$ cat src/rtl/vga_timing_gen.sv
// Free-running VGA raster timing source: cascaded pixel/line counters with registered sync and blanking.
// Optional frame strobe and frame counter ports appear when VGA_FRAME_TICK_EN is defined.
module vga_timing_gen #(
  parameter int H_VISIBLE  = 800,
  parameter int H_SYNC_BEG = 840,
  parameter int H_SYNC_END = 967,
  parameter int H_TOTAL    = 1056,
  parameter int V_VISIBLE  = 600,
  parameter int V_SYNC_BEG = 601,
  parameter int V_SYNC_END = 604,
  parameter int V_TOTAL    = 628
) (
  input  logic        pclk,
  input  logic        reset,
  output logic [10:0] hcount_out,
  output logic        hsync_out,
  output logic        hblnk_out,
  output logic [10:0] vcount_out,
  output logic        vsync_out,
  output logic        vblnk_out
`ifdef VGA_FRAME_TICK_EN
  ,
  output logic        frame_tick,
  output logic [15:0] frame_cnt
`endif
);

  localparam logic [10:0] H_LAST  = 11'(H_TOTAL - 1);
  localparam logic [10:0] V_LAST  = 11'(V_TOTAL - 1);
  localparam logic [10:0] H_VIS   = 11'(H_VISIBLE);
  localparam logic [10:0] H_SBEG  = 11'(H_SYNC_BEG);
  localparam logic [10:0] H_SEND  = 11'(H_SYNC_END);
  localparam logic [10:0] V_VIS   = 11'(V_VISIBLE);
  localparam logic [10:0] V_SBEG  = 11'(V_SYNC_BEG);
  localparam logic [10:0] V_SEND  = 11'(V_SYNC_END);

  logic [10:0] r_hcount;
  logic [10:0] r_vcount;
  logic        r_hsync;
  logic        r_hblnk;
  logic        r_vsync;
  logic        r_vblnk;

  logic [10:0] w_h_next;
  logic [10:0] w_v_next;
  logic        w_h_wrap;

  assign w_h_wrap = (r_hcount == H_LAST);

  // NOTE: always_comb assigns every output unconditionally so no latch can be inferred.
  always_comb begin
    w_h_next = r_hcount + 11'd1;
    w_v_next = r_vcount;
    if (w_h_wrap) begin
      w_h_next = '0;
      w_v_next = (r_vcount == V_LAST) ? '0 : r_vcount + 11'd1;
    end
  end

  // Strobes are decoded from the next counts so they line up with the registered counts.
  // NOTE: sequential state uses non-blocking assignments so all registers update together.
  always_ff @(posedge pclk) begin
    if (reset) begin
      r_hcount <= '0;
      r_vcount <= '0;
      r_hsync  <= 1'b0;
      r_hblnk  <= 1'b0;
      r_vsync  <= 1'b0;
      r_vblnk  <= 1'b0;
    end else begin
      r_hcount <= w_h_next;
      r_vcount <= w_v_next;
      r_hsync  <= (w_h_next >= H_SBEG) && (w_h_next <= H_SEND);
      r_hblnk  <= (w_h_next >= H_VIS);
      r_vsync  <= (w_v_next >= V_SBEG) && (w_v_next <= V_SEND);
      r_vblnk  <= (w_v_next >= V_VIS);
    end
  end

  assign hcount_out = r_hcount;
  assign vcount_out = r_vcount;
  assign hsync_out  = r_hsync;
  assign hblnk_out  = r_hblnk;
  assign vsync_out  = r_vsync;
  assign vblnk_out  = r_vblnk;

`ifdef VGA_FRAME_TICK_EN
  logic        r_frame_tick;
  logic [15:0] r_frame_cnt;
  logic        w_tick_next;

  assign w_tick_next = (w_h_next == '0) && (w_v_next == V_VIS);

  // Counter wraps naturally at 16 bits; it holds between ticks.
  always_ff @(posedge pclk) begin
    if (reset) begin
      r_frame_tick <= 1'b0;
      r_frame_cnt  <= '0;
    end else begin
      r_frame_tick <= w_tick_next;
      if (w_tick_next) r_frame_cnt <= r_frame_cnt + 16'd1;
    end
  end

  assign frame_tick = r_frame_tick;
  assign frame_cnt  = r_frame_cnt;
`endif

endmodule

$ cat config.mk
export PLATFORM = ihp-sg13g2
export DESIGN_NAME = vga_timing_gen
export DESIGN_NICKNAME = d
export VERILOG_FILES = /design/src/rtl/vga_timing_gen.sv
export SDC_FILE = /design/constraint.sdc
export NUM_CORES = 1
export LEC_CHECK = 0
export BUFFER_PORTS_ARGS = -buffer_cell sg13g2_buf_2
export CORE_MARGIN = 24
export CORE_UTILIZATION = 50
export DETAILED_ROUTE_END_ITERATION = 6
export PLACE_DENSITY = 0.74
export SKIP_CTS_REPAIR_TIMING = 1
export SLEW_MARGIN = 25
export SYNTH_ARGS = -nofsm -noshare
export SYNTH_HDL_FRONTEND = slang
export SYNTH_SLANG_ARGS = --single-unit
$ cat constraint.sdc
create_clock -name pclk -period 2 [get_ports pclk]
set_input_delay 0.6 -clock pclk [delete_from_list [all_inputs] [get_ports pclk]]
set_output_delay 0.6 -clock pclk [all_outputs]
set_load 0.02 [all_outputs]
$ cat ihp-sg13g2_excerpts/config.mk
# Some lines of ihp-sg13g2/config.mk
# A value set with ?= is a default, which the design's own settings replace.
export DONT_USE_CELLS += \
sg13g2_lgcp_1 \
sg13g2_sighold \
sg13g2_slgcp_1 \
sg13g2_dfrbp_2
export MIN_ROUTING_LAYER    ?= Metal2
export MAX_ROUTING_LAYER    ?= Metal5
$ cat ihp-sg13g2_excerpts/tech.lef
# Some lines of ihp-sg13g2/lef/sg13g2_tech.lef
LAYER Metal1
  TYPE ROUTING ;
  DIRECTION HORIZONTAL ;
  PITCH 0.42 ;
  WIDTH 0.16 ;
END Metal1
LAYER Metal2
  TYPE ROUTING ;
  DIRECTION VERTICAL ;
  PITCH 0.48 ;
  WIDTH 0.20 ;
END Metal2
LAYER Metal3
  TYPE ROUTING ;
  DIRECTION HORIZONTAL ;
  PITCH 0.42 ;
  WIDTH 0.20 ;
END Metal3
LAYER Metal4
  TYPE ROUTING ;
  DIRECTION VERTICAL ;
  PITCH 0.48 ;
  WIDTH 0.20 ;
END Metal4
LAYER Metal5
  TYPE ROUTING ;
  DIRECTION HORIZONTAL ;
  PITCH 0.42 ;
  WIDTH 0.20 ;
END Metal5
# Some lines of ihp-sg13g2/lef/sg13g2_stdcell.lef
SITE CoreSite
  CLASS CORE ;
  SIZE 0.48 BY 3.78 ;
END CoreSite
$ cat ihp-sg13g2_excerpts/setRC.tcl
# Some lines of ihp-sg13g2/setRC.tcl
# kohm/um and pF/um, for estimates until the routed wires are extracted.
set_layer_rc -layer Metal2 -resistance 2.53519E-03 -capacitance 1.69121E-04
set_layer_rc -layer Metal3 -resistance 1.54329E-03 -capacitance 1.82832E-04
set_layer_rc -layer Metal4 -resistance 6.31424E-04 -capacitance 1.66454E-04
set_layer_rc -layer Metal5 -resistance 6.84051E-04 -capacitance 8.57431E-05
set_wire_rc -signal -resistance 2.07259E-03 -capacitance 1.73072E-04
set_wire_rc -clock -resistance 2.48603E-03 -capacitance 1.44812E-04
$ cat ihp-sg13g2_excerpts/cells.lib
/* Excerpt of the cell library that the flow read, with its values unchanged. Cells: for some kinds
   of gate, the type with the most instances after synthesis of run 1. It also covers part of the
   worst setup path after layout of run 1. Delay tables are given for some arcs of that path, cut to
   the rows and columns near its slews and loads. Of an arc's conditions, only those that set its
   delay on the path are kept. Further tables are examples, with their first few index points only.
   Everything else is left out. */
/* ihp-sg13g2/lib/sg13g2_stdcell_typ_1p20V_25C.lib */
library (sg13g2_stdcell_typ_1p20V_25C) {
  delay_model : table_lookup;
  capacitive_load_unit (1,pf);
  leakage_power_unit : "1pW";
  time_unit : "1ns";
  voltage_unit : "1V";
  nom_temperature : 25;
  nom_voltage : 1.2;
  operating_conditions (sg13g2_stdcell_typ_1p20V_25C) {
    process : 1;
    temperature : 25;
    voltage : 1.2;
  }
  lu_table_template (TIMING_DELAY_7x7ds1) {
    variable_1 : input_net_transition;
    variable_2 : total_output_net_capacitance;
  }
  power_lut_template (passive_POWER_7x1ds1) {
    variable_1 : input_transition_time;
  }
  cell (sg13g2_a21oi_2) {
    area : 14.5152;
    pin (Y) {
      direction : "output";
      function : "!((A1*A2)+B1)";
      max_capacitance : 0.6;
      timing () {
        related_pin : "B1";
        timing_sense : negative_unate;
        timing_type : combinational;
        when : "(A1 * !A2)";
        cell_rise (TIMING_DELAY_7x7ds1) {
          index_1 ("0.0966, 0.174, 0.3294");
          index_2 ("0.001, 0.0468");
          values ( \
            "0.0660543, 0.212434", \
            "0.0811689, 0.246335", \
            "0.101726, 0.305888" \
          );
        }
      }
    }
    pin (A1) {
      direction : "input";
      capacitance : 0.00581304;
    }
    pin (A2) {
      direction : "input";
      capacitance : 0.00608028;
    }
    pin (B1) {
      direction : "input";
      capacitance : 0.00564011;
    }
  }
  cell (sg13g2_and3_1) {
    area : 12.7008;
    pin (X) {
      direction : "output";
      function : "(A*B*C)";
      max_capacitance : 0.3;
      timing () {
        related_pin : "A";
        timing_sense : positive_unate;
        timing_type : combinational;
        cell_rise (TIMING_DELAY_7x7ds1) {
          index_1 ("0.0966, 0.174, 0.3294");
          index_2 ("0.0234, 0.039");
          values ( \
            "0.197818, 0.242069", \
            "0.222502, 0.266775", \
            "0.258423, 0.302779" \
          );
        }
      }
    }
    pin (A) {
      direction : "input";
      capacitance : 0.00253572;
    }
    pin (B) {
      direction : "input";
      capacitance : 0.00251441;
    }
    pin (C) {
      direction : "input";
      capacitance : 0.00252248;
    }
  }
  cell (sg13g2_dfrbpq_1) {
    area : 48.9888;
    cell_leakage_power : 510.516;
    pin (Q) {
      direction : "output";
      function : "IQ";
      max_capacitance : 0.3;
      timing () {
        related_pin : "CLK";
        timing_sense : non_unate;
        timing_type : rising_edge;
        cell_rise (TIMING_DELAY_7x7ds1) {
          index_1 ("0.0186, 0.0966");
          index_2 ("0.001, 0.0234, 0.039");
          values ( \
            "0.156312, 0.221556, 0.264872", \
            "0.193883, 0.259702, 0.303134" \
          );
        }
      }
    }
    pin (CLK) {
      direction : "input";
      capacitance : 0.00276968;
      internal_power () {
        rise_power (passive_POWER_7x1ds1) {
          index_1 ("0.0186, 0.0966");
          values ( \
            "0.0110468, 0.0106605" \
          );
        }
      }
    }
    pin (D) {
      direction : "input";
      capacitance : 0.00141962;
    }
    pin (RESET_B) {
      direction : "input";
      capacitance : 0.00508666;
    }
    ff (IQ,IQN) {
      clear : "RESET_B'";
      clocked_on : "CLK";
      next_state : "D";
    }
  }
  cell (sg13g2_nand2_1) {
    area : 7.2576;
    cell_leakage_power : 81.2456;
    pin (Y) {
      direction : "output";
      function : "!(A*B)";
      max_capacitance : 0.3;
    }
    pin (A) {
      direction : "input";
      capacitance : 0.00288593;
    }
    pin (B) {
      direction : "input";
      capacitance : 0.00297812;
    }
  }
  cell (sg13g2_nand4_1) {
    area : 10.8864;
    pin (Y) {
      direction : "output";
      function : "!(A*B*C*D)";
      max_capacitance : 0.3;
      timing () {
        related_pin : "C";
        timing_sense : negative_unate;
        timing_type : combinational;
        cell_fall (TIMING_DELAY_7x7ds1) {
          index_1 ("0.0966, 0.174, 0.3294");
          index_2 ("0.001, 0.0234, 0.039, 0.0648");
          values ( \
            "0.10484, 0.287102, 0.410026, 0.612881", \
            "0.122763, 0.31317, 0.436788, 0.639716", \
            "0.149237, 0.359991, 0.487556, 0.692292" \
          );
        }
      }
    }
    pin (A) {
      direction : "input";
      capacitance : 0.00287103;
    }
    pin (B) {
      direction : "input";
      capacitance : 0.00301034;
    }
    pin (C) {
      direction : "input";
      capacitance : 0.00302907;
    }
    pin (D) {
      direction : "input";
      capacitance : 0.00299934;
    }
  }
  cell (sg13g2_nor2_1) {
    area : 7.2576;
    cell_leakage_power : 82.9235;
    pin (Y) {
      direction : "output";
      function : "!(A+B)";
      max_capacitance : 0.3;
    }
    pin (A) {
      direction : "input";
      capacitance : 0.00304068;
    }
    pin (B) {
      direction : "input";
      capacitance : 0.00291906;
    }
  }
  cell (sg13g2_nor3_1) {
    area : 9.072;
    pin (Y) {
      direction : "output";
      function : "!(A+B+C)";
      max_capacitance : 0.3;
      timing () {
        related_pin : "C";
        timing_sense : negative_unate;
        timing_type : combinational;
        cell_rise (TIMING_DELAY_7x7ds1) {
          index_1 ("0.174, 0.3294");
          index_2 ("0.001, 0.0234");
          values ( \
            "0.0963977, 0.315647", \
            "0.11943, 0.375461" \
          );
        }
      }
    }
    pin (A) {
      direction : "input";
      capacitance : 0.00301098;
    }
    pin (B) {
      direction : "input";
      capacitance : 0.00302226;
    }
    pin (C) {
      direction : "input";
      capacitance : 0.00289876;
    }
  }
  cell (sg13g2_nor4_1) {
    area : 10.8864;
    pin (Y) {
      direction : "output";
      function : "!(A+B+C+D)";
      max_capacitance : 0.3;
      timing () {
        related_pin : "C";
        timing_sense : negative_unate;
        timing_type : combinational;
        cell_rise (TIMING_DELAY_7x7ds1) {
          index_1 ("0.0966, 0.174, 0.3294");
          index_2 ("0.001, 0.0234");
          values ( \
            "0.121566, 0.390387", \
            "0.138547, 0.414868", \
            "0.163263, 0.464243" \
          );
        }
      }
    }
    pin (A) {
      direction : "input";
      capacitance : 0.00298675;
    }
    pin (B) {
      direction : "input";
      capacitance : 0.003003;
    }
    pin (C) {
      direction : "input";
      capacitance : 0.00297233;
    }
    pin (D) {
      direction : "input";
      capacitance : 0.00283259;
    }
  }
  cell (sg13g2_xnor2_1) {
    area : 14.5152;
    pin (Y) {
      direction : "output";
      function : "!(A^B)";
      max_capacitance : 0.3;
      timing () {
        related_pin : "B";
        timing_sense : non_unate;
        timing_type : combinational;
        cell_fall (TIMING_DELAY_7x7ds1) {
          index_1 ("0.174, 0.3294, 0.6408");
          index_2 ("0.001, 0.0234, 0.039");
          values ( \
            "0.0833229, 0.204682, 0.272579", \
            "0.103702, 0.256029, 0.332223", \
            "0.127592, 0.335639, 0.429565" \
          );
        }
      }
    }
    pin (A) {
      direction : "input";
      capacitance : 0.00562179;
    }
    pin (B) {
      direction : "input";
      capacitance : 0.00508831;
    }
  }
}
# Cells and area after synthesis of run 1, for the excerpt's cell types
[synth_cells_by_type] cell="dfrbpq_1" count=26 total_area_um2=1273.7
[synth_cells_by_type] cell="nor2_1" count=24 total_area_um2=174.2
[synth_cells_by_type] cell="nand2_1" count=15 total_area_um2=108.9
[synth_cells_by_type] cell="xnor2_1" count=12 total_area_um2=174.2
[synth_cells_by_type] cell="nand4_1" count=8 total_area_um2=87.1
[synth_cells_by_type] cell="nor4_1" count=6 total_area_um2=65.3
[synth_cells_by_type] cell="nor3_1" count=6 total_area_um2=54.4
[synth_cells_by_type] cell="a21oi_2" count=1 total_area_um2=14.5
[synth_cells_by_type] cell="and3_1" count=1 total_area_um2=12.7
[synth_cells_by_type] cell="types not in the excerpt (20)" count=58 total_area_um2=636.9
[synth_cells_by_type] cell="total" count=157 total_area_um2=2601.8

# Worst setup path after layout of run 1, arc by arc
# Extracted parasitics: loads include the wires, and delays are computed at the effective capacitance, not at the whole load.
[layout_path_start] kind="register -> register" launch_clk_at_ns=0.1925
[layout_arcs] cell="dfrbpq_1" pins="CLK -> Q" edges="rise -> rise" wire_delay_in_ns=0.0000 input_slew_ns=0.0461 fanout=5 output_load_pF=0.0242 cell_delay_ns=0.2371 out_arrival_ns=0.4296
[layout_arcs] cell="and3_1" pins="A -> X" edges="rise -> rise" wire_delay_in_ns=0.0001 input_slew_ns=0.1042 fanout=6 output_load_pF=0.0259 cell_delay_ns=0.2072 out_arrival_ns=0.6370
[layout_arcs] cell="nand4_1" pins="C -> Y" edges="rise -> fall" wire_delay_in_ns=0.0003 input_slew_ns=0.1169 fanout=5 output_load_pF=0.0258 cell_delay_ns=0.3128 out_arrival_ns=0.9501
[layout_arcs] cell="nor3_1" pins="C -> Y" edges="fall -> rise" wire_delay_in_ns=0.0006 input_slew_ns=0.3079 fanout=1 output_load_pF=0.0085 cell_delay_ns=0.2005 out_arrival_ns=1.1512
[layout_arcs] cell="xnor2_1" pins="B -> Y" edges="rise -> fall" wire_delay_in_ns=0.0001 input_slew_ns=0.1771 fanout=2 output_load_pF=0.0116 cell_delay_ns=0.1412 out_arrival_ns=1.2924
[layout_arcs] cell="nor4_1" pins="C -> Y" edges="fall -> rise" wire_delay_in_ns=0.0001 input_slew_ns=0.0974 fanout=2 output_load_pF=0.0091 cell_delay_ns=0.2194 out_arrival_ns=1.5119
[layout_arcs] cell="nand4_1" pins="C -> Y" edges="rise -> fall" wire_delay_in_ns=0.0001 input_slew_ns=0.2161 fanout=1 output_load_pF=0.0063 cell_delay_ns=0.1760 out_arrival_ns=1.6880
[layout_arcs] cell="a21oi_2" pins="B1 -> Y" edges="fall -> rise" wire_delay_in_ns=0.0000 input_slew_ns=0.1253 fanout=1 output_load_pF=0.0019 cell_delay_ns=0.0747 out_arrival_ns=1.7628
[layout_path_end] arrival_ns=1.7628 required_ns=2.0723 path_slack_ns=0.3095

==> out/results.tsv, run 1 <==
metric	value	unit
result_of_the_run	complete, no violations	
post-route-drc-count	0	
avgRoutedWirePerCell	21.08	µm
synthToLayoutAreaGrowth	19.53	%
period_share	0.8452	
synth_xor_xnor_area_share	0.1060	
length_of_the_first_detailed_routing_pass_in_iterations	4	
n_antenna_cell	0	
synthesis.area	2602	µm²
static_leak	122.3	nW
worst_setup_path_end_kind	flop	
vias	1177	
worst-endpoint-arrival	1.76	ns
initial_core_util	0.5311	
port-buffer-count	27	
synth.distinct_cells	29	
grt_use_total	0.04795	
synth_compound_gate_area_share	0.04184	
synth_comb_area_leader	simple AND/OR/NAND/NOR gates	
final_core_utilization	0.6348	
powerDensity	301.0	nW/µm²
detail_route.iter0.violations	84	
max_capacitance_violation_count	0	
post_synth_inst_count	157	
timing_worst_slew_pin_value	0.3079	ns
fp.coreArea	4899	µm²
tritoncts	built	
synth-seq-area-share	0.4895	
final-setup-viol-count	0	
hold_viol_final	0	
fin_setup_tns	0	ns
post_synth_mux_area_share	0.01464	
drt-vias-per-instance	5.399	
num_rows	18	
dp_hpwl	3660	µm
total_number_of_nets_in_the_final_design	220	
cts_inserted_buffers	5	
slew_viol_final	0	
ir_worst_vdd	2.406	mV
postSynthRegisterBits	26	
globalRouteOverflowTotal	0	
post-route-cell-area	3110	µm²
h-tree-depth	2	
cts_max_path_buffers	2	
timing.max_slew.rel_slack	0.8772	
detail_route.wirelength	4595	µm
timing_limited_maximum_frequency	591.6	MHz
final.setup_skew	0.001147	ns
die_h	120.1	µm
drv_fanout	0	
rsz0062_at_grt	false	
grt_pass1_wl	7617	µm
timing.critical_path.fanout_max	6	
io_pins	28	
dpl_cell_area	3026	µm²
ctsRootBufferMaster	buf_4	
r2r_setup_slk	0.31	ns
wl_metal4	60	µm
via_count_of_the_first_global_routing_pass	1219	
number_of_synthesis_warnings	1	
skew_pair_late_insertion_delay	0.19	ns
fraction_of_layout_instances_using_a_drive_strength_above_1	0.1743	
syn_avg_cell_area	16.57	µm²
tapCellCount	0	
grt_max_degree	9	
setup_ws	0.3095	ns
design.die.area	14430	µm²
ant_nets	0	
floorplan.die.width	120.1	µm
required	2.07	ns
routedLengthmetal2	2454	µm
timing.hold.worst.class	flop to flop	
place_ws	0.3586	ns
min_tclk_post_route	1.690	ns
synth-simple-area-share	0.3166	
worst_setup_hold_path_clk_slew	0.05	ns
tritoncts_num_sinks	26	
place.gp.congestion	0.5294	
grt_antenna_before_repair	0	
metal3_wirelength	2080	µm
category_of_the_worst_setup_path_launch_point	flop	
path_class	flop to flop	
-- stage by stage --
step           total power, mW  instances  hold WS (ns)
6_report                0.9360        218        0.3331
5_1_grt                 0.9640        218        0.3547
4_1_cts                 0.9430        218        0.3343
3_5_place_dp            0.7423        211        0.3204
3_3_place_gp            0.7416        211        0.2909
2_1_floorplan           0.7340        182        0.3476
-- logic make-up after synthesis --
group                     Yosys count
and+or+nand+nor                    89
xor gates and xnor gates           19
buffers and inverters               9
AOI/OAI and AO/OA                  11
other                               1
DFF                                26
muxes                               2
-- registers in the layout, indices dropped and copies added (netlist names) --
name,flops
hcount_out,11
hblnk_out,1
vcount_out,11
vblnk_out,1
hsync_out,1
vsync_out,1
-- cell type report --
class | instances | area (µm²)
tie | 26 | 188.7
clock buffer | 5 | 72.58
fill | 267 | 1789
sequential | 26 | 1274
clock inverter | 2 | 10.89
inverter | 4 | 21.77
multi-input combinational | 121 | 1246
timing repair buffer | 34 | 295.7
-- layer usage --
metal,track usage,share of wire,vias to the layer above
Metal3,0.07242,0.45,8
Metal2,0.1255,0.53,517
Metal1,-,-,652
Metal4,0,0.013,0
Metal5,0,0,-
-- synthesized netlist by cell type --
master    instances  area [µm²]
mux2_2            1       19.96
and3_2            1       12.70
nor4_1            6       65.32
nor3_2            1       16.33
nor4_2            2       43.55
and3_1            1       12.70
buf_8             1       23.59
buf_1             4       29.03
a21oi_1           6       54.43
a21o_1            1       12.70
nand3_1           7       63.50
nand4_1           8       87.09
o21ai_1           3       27.22
a21oi_2           1       14.52
and4_1            2       29.03
nor2_1           24       174.2
mux2_1            1       18.14
dfrbpq_1         26        1274
xnor2_1          12       174.2
and2_1            4       36.29
nand2_1          15       108.9
nor3_1            6       54.43
nand2b_1          3       27.22
or2_1             3       27.22
nor2b_1           3       27.22
tiehi             1       7.258
inv_1             4       21.77
xor2_1            7       101.6
nand3b_1          3       38.10
-- power by group --
part / internal [mW] / switching (mW)
Sequential: 0.706 / 0.00370
Clock: 0.0954 / 0.107
Combinational: 0.00674 / 0.0163
-- cell usage in the layout, fill, tap and decap left out, types with 4 or more instances in the layout --
master,n
buf_4,5
inv_1,6
nor3_1,6
buf_1,7
buf_2,27
xnor2_1,12
nand2_1,15
tiehi,26
dfrbpq_1,26
xor2_1,7
and2_1,4
nor2_1,24
nand4_1,8
nor4_1,6
a21oi_1,6
nand3_1,7
-- final timing paths --
kind,startpoint,end,cells after the start
worst min-delay path,hcount_out[0],hcount_out[0],1
worst max register to register,hcount_out[0],vsync_out,7
worst min register to register,hcount_out[0],hcount_out[0],1
worst max-delay path,hcount_out[0],vsync_out,7
-- critical path, stage by stage (launching register included) --
cell and delay, ns:
dfrbpq_1 0.24, and3_1 0.21, nand4_1 0.31, nor3_1 0.20
xnor2_1 0.14, nor4_1 0.22, nand4_1 0.18, a21oi_2 0.07
Note: power is estimated with default switching activity, not from simulation.
==> inputs of run 2 (changes only) <==
- clock period: 2 -> 1.8 ns (I/O delays scaled with it)
==> out/results.tsv, run 2 (synthesis gave the netlist of run 1 again) <==
metric	value	unit
result_of_the_run	complete, no violations	
worst-endpoint-arrival	1.73	ns
h-tree-depth	2	
grt_use_total	0.04622	
worst_setup_path_end_kind	flop	
place.gp.congestion	0.5225	
final_common_cell	buf_2	
globalRouteOverflowTotal	0	
rsz0062_at_grt	false	
required	1.87	ns
num_rows	18	
grt_antenna_before_repair	0	
detail_route.iter0.violations	51	
category_of_the_worst_setup_path_launch_point	flop	
tapCellCount	0	
detail_route.wirelength	4623	µm
max_capacitance_violation_count	0	
synthToLayoutAreaGrowth	20.22	%
via_count_of_the_first_global_routing_pass	1251	
ctsRootBufferMaster	buf_4	
cp-startpoint	hcount_out[5]	
timing.hold.worst.class	flop to flop	
fin_setup_tns	0	ns
final-setup-viol-count	0	
die_h	120.1	µm
fp.coreArea	4899	µm²
cts_inserted_buffers	5	
routedLengthmetal2	2498	µm
final_core_utilization	0.6385	
timing_limited_maximum_frequency	601.4	MHz
path_class	flop to flop	
tritoncts_num_sinks	26	
worst_r2r_startpoint	hcount_out[5]	
post-route-drc-count	0	
ir_worst_vdd	3.286	mV
grt_pass1_wl	7459	µm
length_of_the_first_detailed_routing_pass_in_iterations	4	
worst_setup_hold_path_clk_slew	0.04	ns
cts_max_path_buffers	2	
tritoncts	built	
dp_hpwl	3696	µm
grt_max_degree	9	
powerDensity	330.6	nW/µm²
initial_core_util	0.5311	
seqCellArea	1274	µm²
period_share	0.9237	
ant_nets	0	
min_tclk_post_route	1.663	ns
hold_viol_final	0	
n_antenna_cell	0	
final.setup_skew	0.001351	ns
most_frequent_cells_in_the_layout	buf_2 (27), dfrbpq_1 (26), tiehi (26)	
io_pins	28	
worstHoldStart	hcount_out[0]	
avgRoutedWirePerCell	21.11	µm
fillers	260	
floorplan.die.width	120.1	µm
vias	1212	
metal3_wirelength	2002	µm
drv_fanout	0	
drt-vias-per-instance	5.534	
skew_pair_late_insertion_delay	0.19	ns
multi_input_area	1257	µm²
timing.critical_path.fanout_max	8	
total_number_of_nets_in_the_final_design	221	
design.die.area	14430	µm²
static_leak	120.9	nW
slew_viol_final	0	
wl_metal4	121	µm
timing.max_slew.rel_slack	0.8835	
port-buffer-count	27	
fraction_of_layout_instances_using_a_drive_strength_above_1	0.1781	
timing_worst_slew_pin_value	0.2922	ns
run 2: worst max-delay path: stages, from the launching register on:
cell,delay [ns]
dfrbpq_1,0.23
nor3_1,0.20
nand3_1,0.17
buf_1,0.19
nor4_1,0.24
xnor2_1,0.22
nand2b_1,0.10
a21o_1,0.13
a21oi_2,0.07
run 2: layout make-up:
class                      instances  share of cell area
clock inverter                     2            0.003480
timing repair buffer              35             0.09687
tie                               26             0.06032
sequential                        26              0.4072
inverter                           4            0.006961
multi-input combinational        121              0.4020
clock buffer                       5             0.02320
run 2: report_power, final:
part / total [mW] / internal, mW / switching (mW)
clock network: 0.220 / 0.106 / 0.114
registers: 0.789 / 0.785 / 0.00373
logic: 0.0257 / 0.00748 / 0.0182
run 2: path summary, 6_finish.rpt:
check,slack (ns),end,cells past startpoint
worst max register to register,0.14,vsync_out,8
worst min register to register,0.32,hcount_out[0],1
worst min-delay path,0.32,hcount_out[0],1
worst max-delay path,0.14,vsync_out,8
run 2: layer usage:
layer | up-vias | part of all wire | GRT usage
Metal2 | 531 | 0.54 | 0.1172
Metal5 | - | 0 | 0
Metal3 | 23 | 0.43 | 0.07267
Metal1 | 658 | - | -
Metal4 | 0 | 0.026 | 0
run 2: through the flow:
step | total power, mW | instances | area, µm² | setup slack (ns) | hold WS [ns]
floorplan | 0.8155 | 182 | 2783 | 0.2508 | 0.3476
global placement | 0.8240 | 212 | 3034 | 0.2351 | 0.2925
detailed placement | 0.8245 | 212 | 3034 | 0.1742 | 0.3050
CTS | 1.044 | 219 | 3117 | 0.1437 | 0.3189
global route | 1.067 | 219 | 3128 | 0.002389 | 0.3415
finish | 1.034 | 219 | 3128 | 0.1373 | 0.3158
